<file path="src/rtl/csi2_packet_decoder_if.sv">
// csi2_packet_decoder_if
// Bundles the lane-aligned input word stream and the decoded outputs of
// csi2_packet_decoder.
//   lane_valid, lane_data       : aligned word from the byte aligner (byte i = lane i)
//   mipi_data_enable, mipi_data : forwarded payload word to the frame arbiter
//   frame_start .. line_end     : sync pulses
//   header_error, truncated,
//   crc_error                   : error pulses
// Modports: master = stream source / sink side, slave = decoder side.
interface csi2_packet_decoder_if;
   logic            lane_valid;
   logic [0:3][7:0] lane_data;
   logic            mipi_data_enable;
   logic [0:3][7:0] mipi_data;
   logic            frame_start;
   logic            frame_end;
   logic            line_start;
   logic            line_end;
   logic            header_error;
   logic            truncated;
   logic            crc_error;

   modport master (
      output lane_valid, lane_data,
      input  mipi_data_enable, mipi_data, frame_start, frame_end, line_start,
             line_end, header_error, truncated, crc_error
   );

   modport slave (
      input  lane_valid, lane_data,
      output mipi_data_enable, mipi_data, frame_start, frame_end, line_start,
             line_end, header_error, truncated, crc_error
   );
endinterface

</file>
<file path="src/rtl/csi2_packet_decoder.sv">
// csi2_packet_decoder
// Parses CSI-2 short and long packets from 4-lane aligned byte words, forwards
// the payload of the selected image long packets and reports sync / error pulses.
// All outputs are registered, 1 cycle latency from input word.
// Ports:
//   mipi_clk : clock, all logic on posedge
//   reset    : synchronous, active-high
//   csi      : csi2_packet_decoder_if.slave (input word stream, decoded outputs)
// Parameters:
//   VIRTUAL_CHANNEL : VC acted on
//   DATA_TYPE       : long-packet data type forwarded
// Build option:
//   CSI2_CRC_CHECK_EN : when defined, payload CRC-16 is checked and reported on
//                       crc_error; otherwise the CRC word is skipped and
//                       crc_error is tied low.
//
// state   | meaning
// IDLE    | waiting for a packet header word
// PAYLOAD | counting (and optionally forwarding) long-packet payload words
// CRC     | next valid word carries the packet CRC
// DRAIN   | packet done, ignore filler until lane_valid drops
module csi2_packet_decoder #(
   parameter logic [1:0] VIRTUAL_CHANNEL = 2'd0,
   parameter logic [5:0] DATA_TYPE       = 6'h2A
) (
   input logic                  mipi_clk,
   input logic                  reset,
   csi2_packet_decoder_if.slave csi
);

   typedef enum logic [1:0] {IDLE, PAYLOAD, CRC, DRAIN} state_t;

   // CSI-2 header Hamming parity, one mask per parity bit over {WC, DI}
   function automatic logic [5:0] ecc_calc(input logic [23:0] d);
      logic [5:0] p;
      p[0] = ^(d & 24'hF12CB7);
      p[1] = ^(d & 24'hF2555B);
      p[2] = ^(d & 24'h749A6D);
      p[3] = ^(d & 24'hB8E38E);
      p[4] = ^(d & 24'hDF03F0);
      p[5] = ^(d & 24'hEFFC00);
      return p;
   endfunction

   state_t          state_q, state_d;
   logic [13:0]     count_q, count_d;
   logic            fwd_q, fwd_d;
   logic            en_q, en_d;
   logic [0:3][7:0] data_q, data_d;
   logic            fs_q, fs_d, fe_q, fe_d, ls_q, ls_d, le_q, le_d;
   logic            herr_q, herr_d, trunc_q, trunc_d;

   logic [7:0]      di;
   logic [15:0]     wc;
   logic [7:0]      ecc;
   logic            vc_match;
   logic            ecc_ok;

   assign di       = csi.lane_data[0];
   assign wc       = {csi.lane_data[2], csi.lane_data[1]};
   assign ecc      = csi.lane_data[3];
   assign vc_match = (di[7:6] == VIRTUAL_CHANNEL);
   assign ecc_ok   = (ecc[7:6] == 2'b00) && (ecc[5:0] == ecc_calc({wc, di}));

`ifdef CSI2_CRC_CHECK_EN
   // CRC-16, poly 0x1021 reflected, LSB of each byte first, bytes in stream order
   function automatic logic [15:0] crc_word(input logic [15:0] c_in,
                                            input logic [0:3][7:0] w);
      logic [15:0] c;
      c = c_in;
      for (int b = 0; b < 4; b++) begin
         for (int i = 0; i < 8; i++) begin
            if (c[0] ^ w[b][i]) c = (c >> 1) ^ 16'h8408;
            else                c = c >> 1;
         end
      end
      return c;
   endfunction

   logic [15:0] crc_q, crc_d;
   logic        crc_err_q, crc_err_d;
`endif

   always_comb begin
      state_d = state_q;
      count_d = count_q;
      fwd_d   = fwd_q;
      en_d    = 1'b0;
      data_d  = data_q;
      fs_d    = 1'b0;
      fe_d    = 1'b0;
      ls_d    = 1'b0;
      le_d    = 1'b0;
      herr_d  = 1'b0;
      trunc_d = 1'b0;
`ifdef CSI2_CRC_CHECK_EN
      crc_d     = crc_q;
      crc_err_d = 1'b0;
`endif
      case (state_q)
         IDLE: begin
            if (csi.lane_valid) begin
               state_d = DRAIN;
               if (!ecc_ok) begin
                  herr_d = 1'b1;
               end else if (di[5:0] <= 6'h0F) begin
                  if (vc_match) begin
                     case (di[5:0])
                        6'h00:   fs_d = 1'b1;
                        6'h01:   fe_d = 1'b1;
                        6'h02:   ls_d = 1'b1;
                        6'h03:   le_d = 1'b1;
                        default: ;
                     endcase
                  end
               end else if ((wc == 16'd0) || (wc[1:0] != 2'b00)) begin
                  herr_d = 1'b1;
               end else begin
                  count_d = wc[15:2];
                  fwd_d   = vc_match && (di[5:0] == DATA_TYPE);
                  state_d = PAYLOAD;
`ifdef CSI2_CRC_CHECK_EN
                  crc_d   = 16'hFFFF;
`endif
               end
            end
         end
         PAYLOAD: begin
            if (!csi.lane_valid) begin
               trunc_d = 1'b1;
               state_d = IDLE;
            end else begin
               count_d = count_q - 14'd1;
               if (fwd_q) begin
                  en_d   = 1'b1;
                  data_d = csi.lane_data;
               end
`ifdef CSI2_CRC_CHECK_EN
               crc_d = crc_word(crc_q, csi.lane_data);
`endif
               if (count_q == 14'd1) state_d = CRC;
            end
         end
         CRC: begin
            // CRC lasts exactly one cycle, so this lands one cycle after the last payload word
            le_d = fwd_q;
            if (!csi.lane_valid) begin
               trunc_d = 1'b1;
               state_d = IDLE;
            end else begin
`ifdef CSI2_CRC_CHECK_EN
               crc_err_d = ({csi.lane_data[1], csi.lane_data[0]} != crc_q);
`endif
               state_d = DRAIN;
            end
         end
         DRAIN: begin
            if (!csi.lane_valid) state_d = IDLE;
         end
         default: state_d = IDLE;
      endcase
   end

   always_ff @(posedge mipi_clk) begin
      if (reset) begin
         state_q <= IDLE;
         count_q <= '0;
         fwd_q   <= 1'b0;
         en_q    <= 1'b0;
         data_q  <= '0;
         fs_q    <= 1'b0;
         fe_q    <= 1'b0;
         ls_q    <= 1'b0;
         le_q    <= 1'b0;
         herr_q  <= 1'b0;
         trunc_q <= 1'b0;
      end else begin
         state_q <= state_d;
         count_q <= count_d;
         fwd_q   <= fwd_d;
         en_q    <= en_d;
         data_q  <= data_d;
         fs_q    <= fs_d;
         fe_q    <= fe_d;
         ls_q    <= ls_d;
         le_q    <= le_d;
         herr_q  <= herr_d;
         trunc_q <= trunc_d;
      end
   end

`ifdef CSI2_CRC_CHECK_EN
   always_ff @(posedge mipi_clk) begin
      if (reset) begin
         crc_q     <= 16'hFFFF;
         crc_err_q <= 1'b0;
      end else begin
         crc_q     <= crc_d;
         crc_err_q <= crc_err_d;
      end
   end
   assign csi.crc_error = crc_err_q;
`else
   assign csi.crc_error = 1'b0;
`endif

   assign csi.mipi_data_enable = en_q;
   assign csi.mipi_data        = data_q;
   assign csi.frame_start      = fs_q;
   assign csi.frame_end        = fe_q;
   assign csi.line_start       = ls_q;
   assign csi.line_end         = le_q;
   assign csi.header_error     = herr_q;
   assign csi.truncated        = trunc_q;

endmodule

</file>
<file path="src/flat_wrapper.sv">
// flat-port wrapper written by rule: the top's interface ports become plain ports
module csi2_packet_decoder_flat 
#(
   parameter logic [1:0] VIRTUAL_CHANNEL = 2'd0,
   parameter logic [5:0] DATA_TYPE       = 6'h2A
)
  (mipi_clk, reset, csi_lane_valid, csi_lane_data, csi_mipi_data_enable, csi_mipi_data, csi_frame_start, csi_frame_end, csi_line_start, csi_line_end, csi_header_error, csi_truncated, csi_crc_error);
  csi2_packet_decoder_if csi_i ();
  input logic mipi_clk;
  input logic reset;
  input wire logic [$bits(csi_i.lane_valid)-1:0] csi_lane_valid;
  input wire logic [$bits(csi_i.lane_data)-1:0] csi_lane_data;
  output wire logic [$bits(csi_i.mipi_data_enable)-1:0] csi_mipi_data_enable;
  output wire logic [$bits(csi_i.mipi_data)-1:0] csi_mipi_data;
  output wire logic [$bits(csi_i.frame_start)-1:0] csi_frame_start;
  output wire logic [$bits(csi_i.frame_end)-1:0] csi_frame_end;
  output wire logic [$bits(csi_i.line_start)-1:0] csi_line_start;
  output wire logic [$bits(csi_i.line_end)-1:0] csi_line_end;
  output wire logic [$bits(csi_i.header_error)-1:0] csi_header_error;
  output wire logic [$bits(csi_i.truncated)-1:0] csi_truncated;
  output wire logic [$bits(csi_i.crc_error)-1:0] csi_crc_error;
  assign csi_i.lane_valid = csi_lane_valid;
  assign csi_i.lane_data = csi_lane_data;
  assign csi_mipi_data_enable = csi_i.mipi_data_enable;
  assign csi_mipi_data = csi_i.mipi_data;
  assign csi_frame_start = csi_i.frame_start;
  assign csi_frame_end = csi_i.frame_end;
  assign csi_line_start = csi_i.line_start;
  assign csi_line_end = csi_i.line_end;
  assign csi_header_error = csi_i.header_error;
  assign csi_truncated = csi_i.truncated;
  assign csi_crc_error = csi_i.crc_error;
  csi2_packet_decoder #(.VIRTUAL_CHANNEL(VIRTUAL_CHANNEL), .DATA_TYPE(DATA_TYPE)) u_core (.mipi_clk(mipi_clk), .reset(reset), .csi(csi_i));
endmodule
</file>
<file path="config.mk">
export PLATFORM = asap7
export DESIGN_NAME = csi2_packet_decoder_flat
export DESIGN_NICKNAME = d
export VERILOG_FILES = /design/src/rtl/csi2_packet_decoder_if.sv /design/src/rtl/csi2_packet_decoder.sv /design/src/flat_wrapper.sv
export SDC_FILE = /design/constraint.sdc
export NUM_CORES = 1
export LEC_CHECK = 0
export ABC_AREA = 1
export BUFFER_PORTS_ARGS = -buffer_cell BUFx2_ASAP7_75t_R
export CORE_ASPECT_RATIO = 1.4
export CORE_MARGIN = 1.5
export CORE_UTILIZATION = 50
export CORNER = TC
export CTS_CLUSTER_SIZE = 16
export DETAILED_ROUTE_END_ITERATION = 10
export PLACE_DENSITY_LB_ADDON = 0.12
export RECOVER_POWER = 50
export SLEW_MARGIN = 15
export SYNTH_ARGS = -nofsm -noshare
export SYNTH_HDL_FRONTEND = slang
export SYNTH_SLANG_ARGS = --single-unit
</file>
<file path="constraint.sdc">
# times in ps, capacitances in fF
create_clock -name mipi_clk -period 360 [get_ports mipi_clk]
set_input_delay 36 -clock mipi_clk [delete_from_list [all_inputs] [get_ports mipi_clk]]
set_output_delay 36 -clock mipi_clk [all_outputs]
set_load 3 [all_outputs]
</file>
==> results of run 1 <==
cell usage after synthesis:
library cell / n / area share
INVx1: 86 / 0.064
OA21x2: 68 / 0.12
DFFHQNx1: 56 / 0.28
XOR2x2: 43 / 0.12
NAND2x1: 28 / 0.041
NOR2x1: 28 / 0.041
AOI21x1: 21 / 0.041
OAI21x1: 20 / 0.039
BUFx2: 18 / 0.022
NAND3x1: 18 / 0.049
AO21x1: 17 / 0.025
XNOR2x2: 13 / 0.035
AND2x2: 12 / 0.018
XOR2x1: 11 / 0.033
AND3x1: 9 / 0.013
AND5x1: 5 / 0.0099
AOI22x1: 5 / 0.012
AND4x1: 4 / 0.0069
BUFx6f: 2 / 0.0049
NAND2x2: 2 / 0.0049
NOR2x2: 2 / 0.0049
OR2x2: 2 / 0.0030
AOI211x1: 1 / 0.0030
BUFx4f: 1 / 0.0020
BUFx5: 1 / 0.0020
INVx3: 1 / 0.0012
NOR3x1: 1 / 0.0027
OA211x2: 1 / 0.0020
OA22x2: 1 / 0.0025
OAI22x1: 1 / 0.0025
OR3x1: 1 / 0.0015
TIELOx1: 1 / 0.00074
layout by cell type, fill, tap and decap left out, types with 9 or more instances in the layout:
cell      instances
AND2x2           12
NAND3x1          18
XOR2x1           11
OAI21x1          20
AO21x1           17
NOR2x1           28
XNOR2x2          13
AND3x1            9
NAND2x1          28
DFFHQNx1         56
INVx1            86
AOI21x1          21
XOR2x2           43
BUFx2            93
BUFx3            18
OA21x2           68
worst max-delay path, delay by kind of cell (launching register included):
kind	cells	cell delay [ps]
and+or+nand+nor	6	164
AOI/OAI and AO/OA	4	72
DFF	1	68
registers in the layout, indices dropped and copies added, names as in the netlist:
| register | flops |
|---|---|
| u_core.csi.line_start | 1 |
| u_core.csi.mipi_data | 32 |
| u_core.count_q | 14 |
| u_core.csi.frame_end | 1 |
| u_core.fwd_q | 1 |
| u_core.csi.header_error | 1 |
| u_core.csi.mipi_data_enable | 1 |
| u_core.csi.line_end | 1 |
| u_core.state_q | 2 |
| u_core.csi.frame_start | 1 |
| u_core.csi.truncated | 1 |
layout make-up:
cell class	count	area, µm²
clock buffer	6	0.627
clock inverter	2	0.175
timing repair buffer	114	8.79
tie	1	0.0437
inverter	87	3.83
sequential	56	16.3
multi-input combinational	314	37.0
tap	94	2.74
fill	657	46.2
stage by stage:
| stage | std cells | hold WS [ps] | setup slack (ps) |
|---|---|---|---|
| final | 674 | 2.18 | 40.7 |
| after global routing | 674 | 0.463 | 27.6 |
| after CTS | 667 | 0.184 | 41.0 |
| after detailed placement | 648 | 65.0 | 5.23 |
| after global placement | 648 | 65.0 | 9.36 |
| after floorplan | 480 | 46.8 | 3.49 |
per-layer routing:
metal	track usage	vias up	share of wire
M1	-	1704	-
M2	0.158	2174	0.35
M3	0.182	172	0.54
M4	0.0146	57	0.052
M5	0.0311	0	0.055
M6	0	0	0
M7	0	-	0
worst max-delay path by stage:
| stage | start | endpoint | slack [ps] | cells past startpoint |
|---|---|---|---|---|
| finish | u_core.count_q[1] | u_core.count_q[11] | 41 | 10 |
| global route | u_core.count_q[0] | u_core.count_q[11] | 28 | 10 |
| CTS | u_core.count_q[1] | u_core.count_q[11] | 41 | 10 |
| detailed placement | csi_lane_data[12] | u_core.count_q[8] | 5 | 12 |
| global placement | csi_lane_data[12] | u_core.count_q[9] | 9 | 12 |
| floorplan | csi_lane_data[25] | u_core.count_q[8] | 3 | 12 |
cell families after synthesis:
kind of cell	Yosys count
AND/OR/NAND/NOR	112
AO/OA/AOI/OAI	135
flip-flops	56
other	1
XOR/XNOR	67
buffers and inverters	109
power by group:
part           leakage [nW]  internal [W]  switching, W
Clock                 0.938     0.0000335     0.0000624
Sequential             12.3      0.000188    0.00000384
Combinational          49.3      0.000114      0.000130
Total                  62.5      0.000335      0.000197
repair_timing:
item | in CTS | in global routing
endpoints found under the setup margin | 0 | 0
hold endpoints to repair | 11 | 7
hold buffers | 11 | 7
==> results.yml, run 1 <==
outcome:
  status: "finished clean"
cts:
  cts.root.buffer_cell: "BUFx4"
  clockBufferDepth: 2
  clk_pin_slew_ps: 32
  cts_sinks: 56
  cts-resized-gates: 0
  tritoncts: "built"
  postCtsSetupRepairBufs: 0
  numCtsBuffers: 5
  ctsHtreeMaxLevel: 2
  clkLatencyLatePin_ps: 62
synthesis:
  yosysUniqueCellTypes: 32
  yosys.area_share.simple: 0.197
  synth_comb_area_leader: "compound AO/OA/AOI/OAI gates"
  ys_seq_area_frac: 0.276
  synthAdderAreaFrac: 0
  synthCells: 480
  syn_area_per_cell_um2: 0.123
  synth_nets: 515
  synth-xor-area-share: 0.185
  synth_compound_area_frac: 0.246
  synth_seq_cells: 56
  yosys_warnings: 1
  syn_area_um2: 59.1
critical_path:
  endpoint_kind: "flip-flop"
  path_cells: "AND2x2 -> AND2x2 -> NAND2x1 -> NOR2x1 -> AND2x2 -> AO21x1 -> AOI21x1 -> AO21x1 -> NAND3x1 -> AOI21x1"
  reg2reg_depth: 10
  critPathMaxFanout: 6
  crit_arrival_ps: 367
  startpoint_type: "flip-flop"
  reg2reg_slack_ps: 41
  regToRegStartpoint: "u_core.count_q[1]"
  worst_path_largest_cell_delay_ps: 68
  setup.worst_path.class: "flip-flop to flip-flop"
  required_ps: 408
  path_common_cell: "AND2x2"
  reg2reg_to: "u_core.count_q[11]"
  cpMaxStageDelayCell: "DFFHQNx1"
timing:
  fmax_mhz: 3130
  skew_ps: 4.51
  slew_headroom: 0.538
  slew_viol_final: 0
  post-route-period-util: 0.887
  min_period_ps: 319
  rsz0062_at_grt: "no"
  tns_ps: 0
  hold_violations: 0
  worst_slew_pin_slew_ps: 148
  setup_viol: 0
layout:
  finalCoreUtilization: 0.601
  drive_gt1_frac: 0.460
  final_nets: 614
  fin_area_um2: 69.6
  antennaDiodeCount: 0
  syn_to_final_growth_pct: 17.8
route:
  drc: 0
  drt_pass1_iterations: 4
  ant_nets: 0
  wl_m2_um: 439
  avgViaCountPerCell: 6.09
  routedWlPerCell_um: 1.85
  drt_iter0_drc: 58
  wl_m4_um: 65
  vias: 4107
  dr_wl_m3_um: 671
  wl_um: 1250
floorplan:
  coreArea_um2: 116
  initial_core_util: 0.510
  fp-row-count: 47
  fp.dieArea_um2: 193
  die_h_um: 15.9
  die_w_um: 12.2
  io_pins: 75
worst_hold_path:
  hold_path_startpoint: "csi_lane_data[29]"
  hold_class: "input port to flip-flop"
  min_to: "u_core.csi.mipi_data[29]"
  holdPathStages: 2
global_routing:
  overflow: 0
  grt_max_degree: 34
  track_usage: 0.0801
  grt_pass1_wl_um: 1980
  grt_pass1_vias: 4006
placement:
  gp_congestion: 0.565
  place_hpwl_um: 984
  io_buffers: 73
  dpl_cell_area_um2: 67.5
power:
  peakVddDrop_v: 0.00294
  p_leak_nw: 62.5
  totalPowerFinal_w: 0.000532
  power_density_nw_per_um2: 7640
run:
  drv_cap: 0
Note: power is estimated with default switching activity, not from simulation.
==> inputs of run 2 (changes only) <==
--- a/config.mk
+++ b/config.mk
@@ -5,7 +5,6 @@
 export SDC_FILE = /design/constraint.sdc
 export NUM_CORES = 1
 export LEC_CHECK = 0
-export ABC_AREA = 1
 export BUFFER_PORTS_ARGS = -buffer_cell BUFx2_ASAP7_75t_R
 export CORE_ASPECT_RATIO = 1.4
 export CORE_MARGIN = 1.5
==> results.yml, run 2 <==
worst_hold_path:
  hold_path_startpoint: "reset"
  holdPathStages: 2
  hold_class: "input port to flip-flop"
timing:
  post-route-period-util: 0.916
  slew_viol_final: 0
  slew_headroom: 0.509
  rsz0062_at_grt: "no"
  fmax_mhz: 3030
  setup_ws_ps: 30.4
  worst_slew_pin_slew_ps: 157
  tns_ps: 0
  skew_ps: 3.42
  min_period_ps: 330
  hold_violations: 0
  setup_viol: 0
layout:
  fin_area_um2: 60.6
  finalNonFillerCells: 578
  antennaDiodeCount: 0
  final_cell_mix: "BUFx2, INVx1, DFFHQNx1"
  mostFrequentLayoutCell: "BUFx2"
  final_nets: 529
  finalCoreUtilization: 0.619
  drive_gt1_frac: 0.429
  syn_to_final_growth_pct: 20.6
  largest_reg_flops: 32
power:
  p_switching_w: 0.000128
  p_clk_frac: 0.185
  peakVddDrop_v: 0.00282
  seqPwrFrac: 0.448
  power_density_nw_per_um2: 7010
  p_leak_nw: 54.8
  combPwrFrac: 0.366
  internal_power_w: 0.000296
  p_sw_frac: 0.302
critical_path:
  crit_buf_inv: 0
  cp_top_family: "simple AND/OR/NAND/NOR gates"
  path_cells: "AND3x1 -> AND3x1 -> AND3x1 -> AND4x1 -> XNOR2x2 -> AO21x1 -> OR3x1 -> OA211x2"
  startpoint_type: "flip-flop"
  reg2reg_to: "u_core.count_q[13]"
  cpMaxStageDelayCell: "DFFHQNx1"
  path_common_cell: "AND3x1"
  crit_arrival_ps: 387
  startpoint: "u_core.count_q[2]"
  reg2reg_depth: 8
  setup.worst_path.class: "flip-flop to flip-flop"
  crit_end: "u_core.count_q[13]"
  reg2reg_slack_ps: 30
  required_ps: 417
  regToRegStartpoint: "u_core.count_q[2]"
  worst_path_largest_cell_delay_ps: 67
  critPathMaxFanout: 4
  endpoint_kind: "flip-flop"
  crit_cells: 8
cts:
  numCtsBuffers: 5
  cts-resized-gates: 0
  clk_pin_slew_ps: 28
  clockBufferDepth: 2
  tritoncts: "built"
  ctsHtreeMaxLevel: 2
  cts.root.buffer_cell: "BUFx4"
  cts_sinks: 56
  postCtsHoldBufs: 0
  postCtsSetupRepairBufs: 0
  clkLatencyLatePin_ps: 59
synthesis:
  yosysUniqueCellTypes: 30
  syn_area_per_cell_um2: 0.128
  synth_comb_area_leader: "simple AND/OR/NAND/NOR gates"
  synth_compound_area_frac: 0.181
  synth_seq_cells: 56
  yosysMostFrequentCell: "INVx1"
  synthArstFlopShare: 0
  ys_top_cells_by_count: "INVx1, DFFHQNx1, OA211x2"
  synthCells: 393
  yosys.area_share.simple: 0.218
  ys_seq_area_frac: 0.325
  synth_flop_cell: "DFFHQNx1"
  synth_top_area_share: 0.325
  synth_nets: 428
  synth-xor-area-share: 0.186
  synthAdderAreaFrac: 0
  syn_area_um2: 50.2
  yosys_warnings: 1
  synthTopCellsByArea: "DFFHQNx1, OA211x2, XNOR2x1, XNOR2x2, NAND2x1"
  synth_area_leader_cell: "DFFHQNx1"
floorplan:
  fp-row-count: 43
  fp.dieArea_um2: 170
  io_pins: 75
  initial_core_util: 0.513
  die_w_um: 11.5
  coreArea_um2: 97.8
  die_h_um: 14.9
placement:
  post-place-ws_ps: -22.5
  gp_congestion: 0.551
  dpl_cell_area_um2: 60.1
  io_buffers: 73
  dp.cells: 573
  place_hpwl_um: 859
route:
  vias: 3681
  drt_pass1_iterations: 3
  drt_iter0_drc: 83
  routedWlPerCell_um: 1.88
  wl_um: 1090
  drc: 0
  ant_nets: 0
  avgViaCountPerCell: 6.37
global_routing:
  overflow: 0
  track_usage: 0.0789
  grt_pass1_vias: 3555
  grt_max_degree: 66
  grt_pass1_wl_um: 1790
run:
  drv_cap: 0
outcome:
  status: "finished clean"
[run 2: area by class of cell]
class                      count  area, µm²
fill                         543       37.2
multi-input combinational    255       29.4
sequential                    56       16.3
timing repair buffer         115       9.14
inverter                      60       2.62
tap                           86       2.51
clock buffer                   5      0.510
tie                            1     0.0437
[run 2: metrics by stage]
step | power (W) | hold WS, ps
4_1_cts | 0.000427 | 0.588
6_report | 0.000424 | 1.36
2_1_floorplan | 0.000311 | 43.0
3_5_place_dp | 0.000354 | 68.3
3_3_place_gp | 0.000353 | 68.0
5_1_grt | 0.000436 | 1.85
[run 2: kinds of logic (layout without fill, tap and decap cells)]
family	Yosys count	count (layout)
AOI/OAI and AO/OA	81	81
xor gates and xnor gates	56	56
buffers and inverters	81	180
DFF	56	56
other	1	1
and+or+nand+nor	118	118
[run 2: worst min-delay path by stage]
| stage | endpoint | slack, ps |
|---|---|---|
| 4_1_cts | u_core.count_q[12] | 0.6 |
| 6_report | u_core.count_q[12] | 1 |
| 3_5_place_dp | u_core.count_q[12] | 68 |
| 5_1_grt | u_core.count_q[12] | 2 |
| 3_3_place_gp | u_core.count_q[12] | 68 |
| 2_1_floorplan | u_core.csi.frame_end | 43 |
[run 2: layer usage]
layer,vias to the layer above,global-route usage,part of all wire,wire length (µm)
M3,200,0.170,0.52,564
M1,1464,-,-,-
M2,1966,0.167,0.37,402
M4,51,0.0148,0.063,68
M5,0,0.0282,0.047,51
M6,0,0,0,0
M7,-,0,0,0
[run 2: power by group through the flow]
stage | registers, W | logic, W | clock network [W]
after floorplan | 0.000197 | 0.000114 | 0
after global placement | 0.000198 | 0.000155 | 0
after detailed placement | 0.000198 | 0.000156 | 0
after CTS | 0.000190 | 0.000156 | 0.0000803
after global routing | 0.000190 | 0.000162 | 0.0000837
final | 0.000190 | 0.000156 | 0.0000787
[run 2: worst register-to-register path, stage by stage (launching register included)]
cell	delay (ps)
DFFHQNx1	67
AND3x1	40
AND3x1	36
AND3x1	31
AND4x1	35
XNOR2x2	36
AO21x1	20
OR3x1	28
OA211x2	36
==> inputs of run 3 (changes only) <==
--- a/config.mk
+++ b/config.mk
@@ -12,6 +12,7 @@
 export CORNER = TC
 export CTS_CLUSTER_SIZE = 16
 export DETAILED_ROUTE_END_ITERATION = 10
+export MAX_ROUTING_LAYER = M5
 export PLACE_DENSITY_LB_ADDON = 0.12
 export RECOVER_POWER = 50
 export SLEW_MARGIN = 15
==> results.yml, run 3 (synthesized netlist as in run 2, its figures left out) <==
floorplan:
  initial_core_util: 0.513
  coreArea_um2: 97.8
  io_pins: 75
  fp-row-count: 43
  die_h_um: 14.9
  die_w_um: 11.5
  fp.dieArea_um2: 170
worst_hold_path:
  hold_class: "input port to flip-flop"
critical_path:
  startpoint_type: "flip-flop"
  setup.worst_path.class: "flip-flop to flip-flop"
  crit_arrival_ps: 387
  critPathMaxFanout: 4
  endpoint_kind: "flip-flop"
  required_ps: 418
power:
  p_switching_w: 0.000131
  p_sw_frac: 0.300
  power_density_nw_per_um2: 7190
  combPwrFrac: 0.355
  internal_power_w: 0.000306
  seqPwrFrac: 0.435
  peakVddDrop_v: 0.00348
  p_clk_frac: 0.210
  p_leak_nw: 55.1
global_routing:
  overflow: 0
  grt_pass1_wl_um: 1760
  grt_pass1_vias: 3456
  grt_max_degree: 66
  track_usage: 0.102
timing:
  worst_slew_pin_slew_ps: 160
  rsz0062_at_grt: "no"
  fmax_mhz: 3040
  skew_ps: 3.75
  hold_violations: 0
  post-route-period-util: 0.915
  tns_ps: 0
  slew_viol_final: 0
  setup_viol: 0
  slew_headroom: 0.501
  min_period_ps: 329
route:
  wl_um: 1090
  routedWlPerCell_um: 1.87
  drt_pass1_iterations: 2
  vias: 3656
  ant_nets: 0
  drt_iter0_drc: 71
  drc: 0
  avgViaCountPerCell: 6.28
placement:
  io_buffers: 73
  dp.cells: 573
  place_hpwl_um: 856
  gp_congestion: 0.588
cts:
  cts-resized-gates: 0
  postCtsHoldBufs: 1
  clkLatencyLatePin_ps: 59
  cts.root.buffer_cell: "BUFx4"
  clk_pin_slew_ps: 29
  cts_sinks: 56
  tritoncts: "built"
  postCtsSetupRepairBufs: 0
  numCtsBuffers: 5
  ctsHtreeMaxLevel: 2
  clockBufferDepth: 2
layout:
  mostFrequentLayoutCell: "BUFx2"
  final_cell_mix: "BUFx2, INVx1, DFFHQNx1"
  finalNonFillerCells: 582
  syn_to_final_growth_pct: 21.3
  antennaDiodeCount: 0
  drive_gt1_frac: 0.433
  final_nets: 530
  largest_reg_flops: 32
run:
  drv_cap: 0
outcome:
  status: "finished clean"
-- run 3: cell count changes in the layout (fill, tap and decap cells not counted) --
cell / change
BUFx2: +4
BUFx3: -1
BUFx4f: +1
-- run 3: routing by layer --
| metal | GRT usage | wire (µm) | vias up |
|---|---|---|---|
| M1 | - | - | 1471 |
| M2 | 0.165 | 404 | 1941 |
| M3 | 0.164 | 551 | 192 |
| M4 | 0.0164 | 74 | 52 |
| M5 | 0.0329 | 59 | 0 |
| M6 | - | 0 | 0 |
| M7 | - | 0 | - |
-- run 3: critical path: stages, from the launching register on --
cell and delay (ps):
DFFHQNx1 67, AND3x1 40, AND3x1 36, AND3x1 31
AND4x1 34, XNOR2x2 36, AO21x1 20, OR3x1 28
OA211x2 36
-- run 3: metrics by stage --
stage                      util  hold WS, ps  setup WS [ps]  instance area (µm²)  total power, W
after floorplan               -         43.0          0.129                 50.2        0.000311
after global placement    0.614         68.0          -22.0                 60.1        0.000353
after detailed placement  0.614         68.4          -22.6                 60.1        0.000354
after CTS                 0.623         1.81           30.9                 60.9        0.000441
after global routing      0.623        0.939           21.8                 60.9        0.000450
final                     0.623         2.25           30.6                 60.9        0.000438
-- run 3: layout make-up --
cell class / instances / area, µm²
Multi-Input combinational cell: 255 / 29.4
Clock buffer: 8 / 0.773
Timing Repair Buffer: 116 / 9.20
Fill cell: 605 / 36.9
Inverter: 60 / 2.62
Tap cell: 86 / 2.51
Tie cell: 1 / 0.0437
Sequential cell: 56 / 16.3
-- run 3: final timing paths --
check	from	to	slack [ps]	cells after the start
max reg2reg	u_core.count_q[2]	u_core.count_q[13]	31	8
max	u_core.count_q[2]	u_core.count_q[13]	31	8
min	csi_lane_data[24]	u_core.csi.frame_end	2	2
min reg2reg	u_core.count_q[9]	u_core.count_q[9]	70	2
-- run 3: power groups by stage --
| stage | clock network, W | logic, W | registers [W] |
|---|---|---|---|
| after global placement | 0 | 0.000155 | 0.000198 |
| after floorplan | 0 | 0.000114 | 0.000197 |
| after detailed placement | 0 | 0.000155 | 0.000198 |
| final | 0.0000919 | 0.000156 | 0.000190 |
| after global routing | 0.0000976 | 0.000162 | 0.000190 |
| after CTS | 0.0000939 | 0.000156 | 0.000190 |
